$ cat src/rtl/ttt_pkg.sv
// Shared types and constants for the tic-tac-toe controller.
// Latency: n/a (declarations only).
// Backpressure: n/a.
package ttt_pkg;

  // Controller states: whose turn it is, board evaluation, game finished.
  typedef enum logic [1:0] {
    ST_TURN_A = 2'd0,
    ST_TURN_B = 2'd1,
    ST_CHECK  = 2'd2,
    ST_DONE   = 2'd3
  } state_e;

  localparam int BOARD_W = 9;
  localparam logic [3:0] MAX_POS = 4'd8;
  localparam logic [BOARD_W-1:0] BOARD_FULL = 9'h1FF;

  // Winner codes; 2'b11 is never produced.
  localparam logic [1:0] WIN_NONE = 2'b00;
  localparam logic [1:0] WIN_A    = 2'b01;
  localparam logic [1:0] WIN_B    = 2'b10;

  // TURN state belonging to a player (0 = A, 1 = B).
  function automatic state_e turn_state(input logic player);
    return player ? ST_TURN_B : ST_TURN_A;
  endfunction

endpackage

$ cat src/rtl/ttt_line_detect.sv
// Flags every completed three-in-a-row line on one player's occupancy board.
// Latency: combinational.
// Backpressure: none.
module ttt_line_detect
  import ttt_pkg::*;
(
  input  logic [BOARD_W-1:0] board_i,
  output logic [7:0]         lines_o
);

  // Bit order: rows top-down from square 8, columns from square 8, then both diagonals.
  always_comb begin
    lines_o    = '0;
    lines_o[0] = board_i[8] & board_i[7] & board_i[6];
    lines_o[1] = board_i[5] & board_i[4] & board_i[3];
    lines_o[2] = board_i[2] & board_i[1] & board_i[0];
    lines_o[3] = board_i[8] & board_i[5] & board_i[2];
    lines_o[4] = board_i[7] & board_i[4] & board_i[1];
    lines_o[5] = board_i[6] & board_i[3] & board_i[0];
    lines_o[6] = board_i[8] & board_i[4] & board_i[0];
    lines_o[7] = board_i[2] & board_i[4] & board_i[6];
  end

endmodule

$ cat src/rtl/ttt_game_ctrl.sv
// Tic-tac-toe referee: takes alternating moves, rejects bad squares, detects win/draw.
// Latency: move accepted in cycle N lands on the board at edge N+1; result one cycle later.
// Backpressure: a_ready/b_ready high only in the mover's TURN state; low in CHECK and DONE.
module ttt_game_ctrl
  import ttt_pkg::*;
#(
  parameter bit FIRST_PLAYER = 1'b0
) (
  input  logic       clk,
  input  logic       rst_n,
  input  logic       clear,
  input  logic       a_valid,
  input  logic [3:0] a_pos,
  output logic       a_ready,
  input  logic       b_valid,
  input  logic [3:0] b_pos,
  output logic       b_ready,
  output logic [8:0] ain,
  output logic [8:0] bin,
  output logic       turn,
  output logic [7:0] win_line,
  output logic [1:0] winner,
  output logic       draw,
  output logic       game_over,
  output logic       illegal
);

  state_e             state_q, state_d;
  logic [BOARD_W-1:0] ain_q, ain_d, bin_q, bin_d;
  logic [7:0]         win_line_q, win_line_d;
  logic [1:0]         winner_q, winner_d;
  logic               draw_q, draw_d;
  logic               illegal_q, illegal_d;
  logic               mover_q, mover_d;   // player of the last legal move

  logic               mv_vld;
  logic [3:0]         mv_pos;
  logic [BOARD_W-1:0] mv_bit;
  logic               mv_legal;
  logic [7:0]         lines_a, lines_b, mover_lines;

  ttt_line_detect u_lines_a (.board_i(ain_q), .lines_o(lines_a));
  ttt_line_detect u_lines_b (.board_i(bin_q), .lines_o(lines_b));

  // Only the player whose turn it is can present a move; the other side is ignored.
  always_comb begin
    mv_vld = 1'b0;
    mv_pos = a_pos;
    if (state_q == ST_TURN_A) begin
      mv_vld = a_valid;
      mv_pos = a_pos;
    end else if (state_q == ST_TURN_B) begin
      mv_vld = b_valid;
      mv_pos = b_pos;
    end
    mv_bit      = BOARD_W'(1) << mv_pos;
    mv_legal    = (mv_pos <= MAX_POS) && (((ain_q | bin_q) & mv_bit) == '0);
    mover_lines = mover_q ? lines_b : lines_a;
  end

  // Next-state: clear overrides everything, otherwise step the game.
  always_comb begin
    state_d    = state_q;
    ain_d      = ain_q;
    bin_d      = bin_q;
    win_line_d = win_line_q;
    winner_d   = winner_q;
    draw_d     = draw_q;
    illegal_d  = 1'b0;
    mover_d    = mover_q;
    if (clear) begin
      state_d    = turn_state(FIRST_PLAYER);
      ain_d      = '0;
      bin_d      = '0;
      win_line_d = '0;
      winner_d   = WIN_NONE;
      draw_d     = 1'b0;
      mover_d    = FIRST_PLAYER;
    end else begin
      case (state_q)
        ST_TURN_A, ST_TURN_B: begin
          if (mv_vld) begin
            if (mv_legal) begin
              if (state_q == ST_TURN_A) ain_d = ain_q | mv_bit;
              else                      bin_d = bin_q | mv_bit;
              mover_d = (state_q == ST_TURN_B);
              state_d = ST_CHECK;
            end else begin
              illegal_d = 1'b1;
            end
          end
        end
        ST_CHECK: begin
          // A win on the last square beats the full-board draw.
          if (mover_lines != '0) begin
            state_d    = ST_DONE;
            win_line_d = mover_lines;
            winner_d   = mover_q ? WIN_B : WIN_A;
          end else if ((ain_q | bin_q) == BOARD_FULL) begin
            state_d = ST_DONE;
            draw_d  = 1'b1;
          end else begin
            state_d = turn_state(!mover_q);
          end
        end
        default: ;  // ST_DONE holds until clear
      endcase
    end
  end

  // Game registers; reset drops straight back to the starting player's turn.
  always_ff @(posedge clk or negedge rst_n) begin
    if (!rst_n) begin
      state_q    <= turn_state(FIRST_PLAYER);
      ain_q      <= '0;
      bin_q      <= '0;
      win_line_q <= '0;
      winner_q   <= WIN_NONE;
      draw_q     <= 1'b0;
      illegal_q  <= 1'b0;
      mover_q    <= FIRST_PLAYER;
    end else begin
      state_q    <= state_d;
      ain_q      <= ain_d;
      bin_q      <= bin_d;
      win_line_q <= win_line_d;
      winner_q   <= winner_d;
      draw_q     <= draw_d;
      illegal_q  <= illegal_d;
      mover_q    <= mover_d;
    end
  end

  // Outputs decoded from state; turn keeps the last mover while checking or finished.
  always_comb begin
    a_ready   = (state_q == ST_TURN_A);
    b_ready   = (state_q == ST_TURN_B);
    game_over = (state_q == ST_DONE);
    turn      = (state_q == ST_TURN_B) |
                (((state_q == ST_CHECK) | (state_q == ST_DONE)) & mover_q);
    ain       = ain_q;
    bin       = bin_q;
    win_line  = win_line_q;
    winner    = winner_q;
    draw      = draw_q;
    illegal   = illegal_q;
  end

endmodule

$ cat config.mk
export PLATFORM = asap7
export DESIGN_NAME = ttt_game_ctrl
export DESIGN_NICKNAME = d
export VERILOG_FILES = /design/src/rtl/ttt_pkg.sv /design/src/rtl/ttt_line_detect.sv /design/src/rtl/ttt_game_ctrl.sv
export SDC_FILE = /design/constraint.sdc
export NUM_CORES = 1
export LEC_CHECK = 0
export ABC_CLOCK_PERIOD_IN_PS = 437
export BUFFER_PORTS_ARGS = -buffer_cell BUFx2_ASAP7_75t_R
export CAP_MARGIN = 20
export CELL_PAD_IN_SITES_DETAIL_PLACEMENT = 1
export CELL_PAD_IN_SITES_GLOBAL_PLACEMENT = 1
export CORE_MARGIN = 1.2
export CORE_UTILIZATION = 44
export CORNER = TC
export DETAILED_ROUTE_END_ITERATION = 10
export GPL_TIMING_DRIVEN = 0
export PLACE_DENSITY = 0.82
export REMOVE_ABC_BUFFERS = 1
export SYNTH_ARGS = -nofsm -noshare
export SYNTH_HDL_FRONTEND = slang
export SYNTH_SLANG_ARGS = --single-unit
$ cat constraint.sdc
# times in ps, capacitances in fF
create_clock -name clk -period 437 [get_ports clk]
set_clock_uncertainty 10 [all_clocks]
set_input_delay 109.25 -clock clk [delete_from_list [all_inputs] [get_ports clk]]
set_output_delay 109.25 -clock clk [all_outputs]
set_load 2 [all_outputs]
==> results of run 1 <==
[per-layer routing]
layer | track usage | up-vias | routed length, um
M2 | 0.180 | 1356 | 261
M1 | - | 934 | -
M5 | 0.0259 | 0 | 26
M6 | 0 | 0 | 0
M3 | 0.169 | 147 | 368
M4 | 0.0278 | 29 | 79
M7 | 0 | - | 0
[state kept, by name, summed over array words and instances, names as in the netlist]
register / flops
draw: 1
illegal: 1
win_line: 8
mover_q: 1
ain: 9
winner: 2
bin: 9
state_q: 2
[timing repair]
| action | CTS | global route |
|---|---|---|
| endpoints found under the setup margin | 9 | 0 |
| hold buffers | 0 | 0 |
| setup buffers | 4 | 0 |
[cell usage in the layout, fill, tap and decap left out, drive strengths merged]
master / netlist / routed
AOI211: 2 / 2
AND2: 11 / 11
OA21: 4 / 4
DFFASRHQN: 33 / 33
AOI21: 14 / 14
OAI22: 17 / 17
AO22: 1 / 1
AND4: 4 / 4
OR2: 7 / 7
AO21: 11 / 11
OR3: 9 / 9
OA33: 6 / 6
NOR3: 1 / 1
AO221: 2 / 2
INV: 46 / 47
NOR2: 4 / 4
OR4: 17 / 17
OA22: 3 / 3
OR5: 2 / 2
OA211: 3 / 3
TIEHI: 1 / 33
BUF: 10 / 57
AND3: 4 / 4
AO211: 1 / 1
OAI21: 2 / 2
AND5: 1 / 1
NAND2: 13 / 13
[worst min-delay path by stage]
| stage | to | start | cells after the start | slack, ps |
|---|---|---|---|---|
| 2_1_floorplan | win_line[5] | win_line[5] | 1 | 45 |
| 3_3_place_gp | win_line[5] | win_line[5] | 1 | 47 |
| 5_1_grt | win_line[6] | win_line[6] | 1 | 47 |
| 4_1_cts | win_line[1] | win_line[1] | 1 | 46 |
| 6_report | win_line[1] | win_line[1] | 1 | 45 |
| 3_5_place_dp | win_line[1] | win_line[1] | 1 | 47 |
[area by class of cell]
type,count,area (um^2)
Tap cell,60,1.75
Fill cell,519,29.8
Sequential cell,33,12.5
Clock buffer,7,0.612
Timing Repair Buffer,50,3.82
Tie cell,33,1.44
Multi-Input combinational cell,139,15.2
Inverter,46,2.08
Clock inverter,1,0.0729
[logic make-up after synthesis]
group           after synthesis  synth area share
other cells                   1           0.00142
flops                        33             0.407
simple gates                 73             0.223
compound gates               66             0.273
buf+inv                      56            0.0963
[report_power, final]
group	leakage, nW	internal [mW]	switching [mW]	total, mW
Sequential	4.67	0.0533	0.00461	0.0579
Combinational	22.0	0.0231	0.0395	0.0626
Clock	0.725	0.0224	0.0301	0.0525
Total	27.4	0.0988	0.0742	0.173
[metrics by stage]
step / cells / hold slack (ps) / worst slack (ps) / total power [mW] / setup TNS, ps
after detailed placement: 357 / 47.4 / -4.50 / 0.118 / -16.1
after global placement: 357 / 46.8 / -0.0744 / 0.117 / -0.0744
final: 369 / 45.1 / 36.8 / 0.173 / 0
after global routing: 369 / 47.4 / 27.8 / 0.180 / 0
after CTS: 369 / 45.7 / 40.5 / 0.174 / 0
after floorplan: 251 / 44.8 / 30.9 / 0.101 / 0
[critical path: cells and delay by family (launching register included)]
kind | cells | cell delay (ps)
buffers and inverters | 1 | 33
AOI/OAI and AO/OA | 4 | 110
and+or+nand+nor | 2 | 135
DFF | 1 | 84
==> out/results.tsv, run 1 <==
metric	value	unit
setup slack, reg-to-reg	37	ps
total wire length	736	um
clock period minus worst slack	400	ps
Placed Area	36.4	um^2
P&R area growth vs syn	22.0	%
Worst R2R End	ain[0]	
Die X	10.8	um
post-route antenna net violation count	0	
status	completed	
Required @ worst endpoint	457	ps
final core utilization	0.557	
FP Rows	30	
post-CTS sizing	0	
Cells after Synth	229	
Clock transition at path regs	32	ps
CP Class	flop to flop	
Post-DP HPWL	580	um
GR Overflow Total	0	
setup violators final	0	
crit path cell chain	BUFx6f > AO21x1 > OA22x2 > OA21x2 > OR4x1 > OR3x1 > OAI22x1	
Slowest cell on crit path	DFFASRHQNx1	
max-slew violations	0	
I/O pins	47	
share of cells above drive strength 1	0.307	
Synth Flop Type	DFFASRHQNx1	
top-count cell post-synth	INVx1	
PwrDens	4610	mW/mm^2
largest net degree at the start of global routing	34	
CTS buffer count	5	
core region area	67.4	um^2
synthesized area	30.7	um^2
final worst path period share	0.916	
htree depth	2	
#FFs+latches synth	33	
Crit Reg-Reg Startpoint	state_q[1]	
CP startpoint	state_q[1]	
starting DRC count in detailed routing	86	
crit path capture	ain[0]	
Sink Count	33	
crit start category	flop	
critical path peak fanout	14	
clk buf depth	2	
crit-path max cell delay	84	ps
port buffer count	46	
Synth top area share	0.407	
max cap viols	0	
Avg Cell Area, Syn	0.134	um^2
most frequent cells after synthesis	INVx1, DFFASRHQNx1, OAI22x1, OR4x1, AOI21x1	
Synth cell types	30	
worst-margin pin slew	165	ps
f_max	2500	MHz
asr flop ratio synth	1.00	
design area	37.5	um^2
first-pass GRT wire length	1.20	mm
die area	116	um^2
DR vias	2466	
post-synthesis sequential area ratio	0.407	
cell leakage power	27.4	nW
Antenna diodes	0	
Worst setup EP type	flop	
Rel. slew slack	0.486	
top cells by area, synth	DFFASRHQNx1, OAI22x1, INVx1	
Final nets	321	
First-pass DRT Iterations	4	
Tot GR Track Use	0.0827	
vias in the first global route	2435	
Synth area leader	DFFASRHQNx1	
Clk Latency, worst-skew pair	52	ps
unrepaired setup endpoints after global routing	false	
Routed wire per std cell	1.99	um
Die Y-Extent	10.8	um
WP data arrival	421	ps
Final Hold Fails	0	
worst r2r path cells	7	
DRC	0	
via density per instance	6.68	
Worst Hold Class	flop to flop	
Yosys Warn Count	1	
VDD IR-drop max	0.00145	V
starting density of the core	0.456	
CTS tree	done	
clock tree root driver cell	BUFx2	
Placer Congestion	0.546	
Power figures use the tool's default switching activity.
==> inputs of run 2 (changes only) <==
--- a/config.mk
+++ b/config.mk
@@ -11,11 +11,12 @@
 export CELL_PAD_IN_SITES_DETAIL_PLACEMENT = 1
 export CELL_PAD_IN_SITES_GLOBAL_PLACEMENT = 1
 export CORE_MARGIN = 1.2
-export CORE_UTILIZATION = 44
+export CORE_UTILIZATION = 45
 export CORNER = TC
+export CTS_BUF_LIST = BUFx4_ASAP7_75t_R BUFx8_ASAP7_75t_R
 export DETAILED_ROUTE_END_ITERATION = 10
 export GPL_TIMING_DRIVEN = 0
-export PLACE_DENSITY = 0.82
+export PLACE_DENSITY = 0.83
 export REMOVE_ABC_BUFFERS = 1
 export SYNTH_ARGS = -nofsm -noshare
 export SYNTH_HDL_FRONTEND = slang
==> run 2 against run 1 <==
Against the previous run:
- flip-flop and latch count unchanged
- sequential share of layout area down 0.31 points
- maximum frequency down 1.8%
- clock-buffer cell count unchanged
==> out/results.tsv, run 2 (synthesis gave the netlist of run 1 again) <==
metric	value	unit
CTS tree	done	
total power	0.188	mW
GR Overflow Total	0	
PwrDens	4960	mW/mm^2
CP Class	flop to flop	
f_max	2450	MHz
Tot GR Track Use	0.0849	
largest net degree at the start of global routing	34	
core region area	66.5	um^2
Routed wire per std cell	2.09	um
Die X	10.7	um
Final Hold Fails	0	
port buffer count	46	
setup slack, reg-to-reg	29	ps
max-slew violations	0	
starting density of the core	0.462	
Worst Hold Class	flop to flop	
Post-DP HPWL	584	um
starting DRC count in detailed routing	80	
most frequent cells in the layout	BUFx2, INVx1, DFFASRHQNx1, TIEHIx1	
crit start category	flop	
max cap viols	0	
post-CTS sizing	0	
Worst setup EP type	flop	
hold buffers post-CTS	0	
Antenna diodes	0	
final hold slack	46.3	ps
first-pass GRT wire length	1.22	mm
final worst path period share	0.933	
VDD IR-drop max	0.00124	V
clk buf depth	2	
post-route antenna net violation count	0	
vias in the first global route	2413	
P&R area growth vs syn	23.2	%
First-pass DRT Iterations	4	
total wire length	774	um
critical path peak fanout	14	
Required @ worst endpoint	461	ps
htree depth	2	
clock period minus worst slack	408	ps
worst-margin pin slew	168	ps
Placer Congestion	0.558	
WP data arrival	431	ps
Die Y-Extent	10.7	um
unrepaired setup endpoints after global routing	false	
Final nets	323	
die area	114	um^2
setup violators final	0	
Sink Count	33	
status	completed	
via density per instance	6.93	
commonest non-fill, non-tap cell in the layout	BUFx2	
Clock transition at path regs	22	ps
share of cells above drive strength 1	0.312	
CTS buffer count	5	
Clk Latency, worst-skew pair	55	ps
cell leakage power	28.1	nW
Rel. slew slack	0.476	
clock tree root driver cell	BUFx4	
DR vias	2571	
FP Rows	30	
I/O pins	47	
DRC	0	
final core utilization	0.570	
==> run 2: cell count changes in the layout (fill, tap and decap cells not counted), sizes merged <==
cell / change
BUF: +2
==> run 2: layout make-up <==
type	count	area (um^2)
Fill cell	504	28.6
Tap cell	60	1.75
Tie cell	33	1.44
Clock buffer	7	0.787
Multi-Input combinational cell	139	15.2
Sequential cell	33	12.5
Inverter	46	2.08
Timing Repair Buffer	52	3.99
Clock inverter	1	0.0729
==> run 2: where the power goes <==
| group | total [mW] | switching, mW | internal [mW] |
|---|---|---|---|
| Sequential | 0.0575 | 0.00395 | 0.0535 |
| Combinational | 0.0653 | 0.0409 | 0.0243 |
| Clock | 0.0651 | 0.0319 | 0.0332 |
| Total | 0.188 | 0.0767 | 0.111 |
==> run 2: metrics by stage <==
stage | area, um^2 | setup TNS, ps | cells | setup slack [ps]
after CTS | 37.6 | 0 | 368 | 1.70
final | 37.9 | 0 | 371 | 29.3
after global placement | 36.4 | -2.30 | 357 | -1.67
after global routing | 37.9 | 0 | 371 | 26.4
after detailed placement | 36.4 | -20.2 | 357 | -4.52
after floorplan | 31.3 | 0 | 251 | 30.9
==> run 2: path summary, 6_finish.rpt <==
| kind | end | startpoint | cells after the start |
|---|---|---|---|
| worst min-delay path | win_line[5] | win_line[5] | 1 |
| max in group asynchronous | ain[8] | rst_n | 1 |
| worst max register to register | ain[0] | state_q[0] | 7 |
| worst max-delay path | ain[0] | state_q[0] | 7 |
| worst min register to register | win_line[5] | win_line[5] | 1 |
| min in group asynchronous | draw | rst_n | 1 |
==> run 2: timing repair <==
action                                 4_1_cts  5_1_grt
endpoints found under the hold margin        0        0
setup buffers                                3        3
setup endpoints to repair                    8        9
==> run 2: routing by layer <==
metal  share of wire  wire length [um]  GRT usage
M5             0.031                24     0.0205
M4              0.10                78     0.0251
M2              0.36               275      0.183
M6                 0                 0          0
M7                 0                 0          0
M3              0.51               395      0.183
==> run 2: critical path, cell delays in order (launching register included) <==
cell and delay (ps):
DFFASRHQNx1 75, BUFx6f 31, OR4x1 47, OA22x2 32, OA21x2 24, OR4x1 76, OR3x1 61, OAI22x1 24
==> inputs of run 3 (changes only) <==
--- a/config.mk
+++ b/config.mk
@@ -8,15 +8,13 @@
 export ABC_CLOCK_PERIOD_IN_PS = 437
 export BUFFER_PORTS_ARGS = -buffer_cell BUFx2_ASAP7_75t_R
 export CAP_MARGIN = 20
-export CELL_PAD_IN_SITES_DETAIL_PLACEMENT = 1
-export CELL_PAD_IN_SITES_GLOBAL_PLACEMENT = 1
 export CORE_MARGIN = 1.2
-export CORE_UTILIZATION = 45
+export CORE_UTILIZATION = 53
 export CORNER = TC
 export CTS_BUF_LIST = BUFx4_ASAP7_75t_R BUFx8_ASAP7_75t_R
 export DETAILED_ROUTE_END_ITERATION = 10
 export GPL_TIMING_DRIVEN = 0
-export PLACE_DENSITY = 0.83
+export PLACE_DENSITY = 0.78
 export REMOVE_ABC_BUFFERS = 1
 export SYNTH_ARGS = -nofsm -noshare
 export SYNTH_HDL_FRONTEND = slang
==> run 3 against run 2 <==
Against the previous run:
- clock power shrank 2%
- via count decreased by 0.74%
- non-clock buffer count down 1
- worst hold slack got worse by 0.054 ps
- flip-flop and latch count did not move
- combinational power decreased by 3.7%
- register-to-register slack improved by 4 ps
- sequential power grew 1%
- core utilization up 11 points
- total power is 1.6% lower
- worst setup slack gained 4.0 ps
- highest routed layer unchanged
==> out/results.tsv, run 3 (synthesis gave the netlist of run 1 again) <==
metric	value	unit
clock tree root driver cell	BUFx4	
vias in the first global route	2299	
Fillers	343	
Clock transition at path regs	21	ps
Sink Count	33	
Crit Reg-Reg Startpoint	state_q[0]	
worst r2r path cells	7	
Die Y-Extent	10.0	um
CP Class	flop to flop	
htree depth	2	
Tot GR Track Use	0.0870	
Worst setup EP type	flop	
critical path peak fanout	14	
Final Hold Fails	0	
core region area	55.1	um^2
CTS buffer count	5	
GR Overflow Total	0	
die area	100	um^2
DRC	0	
hold path startpoint	win_line[2]	
most frequent cells in the layout	BUFx2, INVx1, DFFASRHQNx1, TIEHIx1	
VDD IR-drop max	0.00140	V
Rel. slew slack	0.496	
setup TNS	0	ps
largest net degree at the start of global routing	34	
crit start category	flop	
design area	37.6	um^2
setup slack, reg-to-reg	33	ps
clk buf depth	2	
commonest non-fill, non-tap cell in the layout	BUFx2	
via density per instance	7.01	
Placed Area	36.2	um^2
I/O pins	47	
worst-margin pin slew	161	ps
setup violators final	0	
f_max	2480	MHz
Clk Latency, worst-skew pair	54	ps
max-slew violations	0	
Required @ worst endpoint	460	ps
hold buffers post-CTS	0	
Post-DP HPWL	530	um
total wire length	699	um
Worst Hold Class	flop to flop	
post-CTS sizing	0	
first-pass GRT wire length	1.11	mm
Worst R2R End	ain[0]	
Final nets	322	
FP Rows	27	
port buffer count	46	
unrepaired setup endpoints after global routing	false	
starting density of the core	0.558	
post-route antenna net violation count	0	
clock period minus worst slack	404	ps
DR vias	2552	
Placer Congestion	0.536	
Min-Delay Endpoint	win_line[2]	
First-pass DRT Iterations	4	
PwrDens	4910	mW/mm^2
cell leakage power	27.9	nW
Die X	10.0	um
status	completed	
WHS Path Cells	1	
final worst path period share	0.924	
starting DRC count in detailed routing	51	
WP data arrival	427	ps
Antenna diodes	0	
P&R area growth vs syn	22.3	%
share of cells above drive strength 1	0.310	
Routed wire per std cell	1.92	um
CTS tree	done	
max cap viols	0	
-- run 3: changes by cell type in the layout (fill, tap and decap cells not counted), sizes merged --
cell  change
BUF       -1
-- run 3: report_power, final --
group | internal [mW] | leakage (nW) | switching (mW)
Combinational | 0.0236 | 22.2 | 0.0392
Clock | 0.0332 | 1.03 | 0.0304
Sequential | 0.0536 | 4.67 | 0.00477
-- run 3: timing repair --
| item | in CTS | in global routing |
|---|---|---|
| gates cloned | 0 | 0 |
| setup buffers | 2 | 3 |
| pin swaps | 0 | 0 |
| endpoints found under the setup margin | 8 | 8 |
-- run 3: cell type report --
class | count | area [um^2] | share of cell area
multi-input cells | 139 | 15.2 | 0.405
flip-flops and latches | 33 | 12.5 | 0.333
repair buffers | 51 | 3.91 | 0.104
inverters | 46 | 2.08 | 0.0554
well taps | 54 | 1.57 | 0.0419
tie cells | 33 | 1.44 | 0.0384
clock buffers | 7 | 0.787 | 0.0209
clock inverters | 1 | 0.0729 | 0.00194
-- run 3: worst max-delay path, cell delays in order (launching register included) --
cell,delay [ps]
DFFASRHQNx1,75
BUFx6f,31
OR4x1,47
OA22x2,32
OA21x2,24
OR4x1,75
OR3x1,61
OAI22x1,23
-- run 3: per-layer routing --
metal / global-route usage / up-vias / share of wire / routed length, um
M1: - / 936 / - / -
M2: 0.188 / 1383 / 0.33 / 233
M3: 0.179 / 204 / 0.51 / 357
M4: 0.0292 / 29 / 0.12 / 82
M5: 0.0274 / 0 / 0.037 / 26
M6: 0 / 0 / 0 / 0
M7: 0 / - / 0 / 0
-- run 3: how the worst max path moves through the flow --
stage                           from  endpoint  slack [ps]  depth (start not counted)
after floorplan           state_q[1]    ain[0]          31                          7
after global placement    state_q[1]    ain[0]         0.7                          7
after detailed placement  state_q[1]    ain[0]          -2                          7
after CTS                 state_q[0]    ain[0]           4                          7
after global routing      state_q[0]    ain[0]          27                          7
final                     state_q[0]    ain[0]          33                          7
-- run 3: stage by stage --
step	worst slack [ps]	power, mW	std cells	hold slack, ps	utilization
after CTS	4.09	0.182	361	46.8	0.677
after global placement	0.711	0.117	351	46.7	0.657
after detailed placement	-1.52	0.117	351	47.3	0.657
after global routing	27.0	0.191	364	48.8	0.683
after floorplan	30.9	0.101	251	44.8	-
final	33.3	0.185	364	46.3	0.683
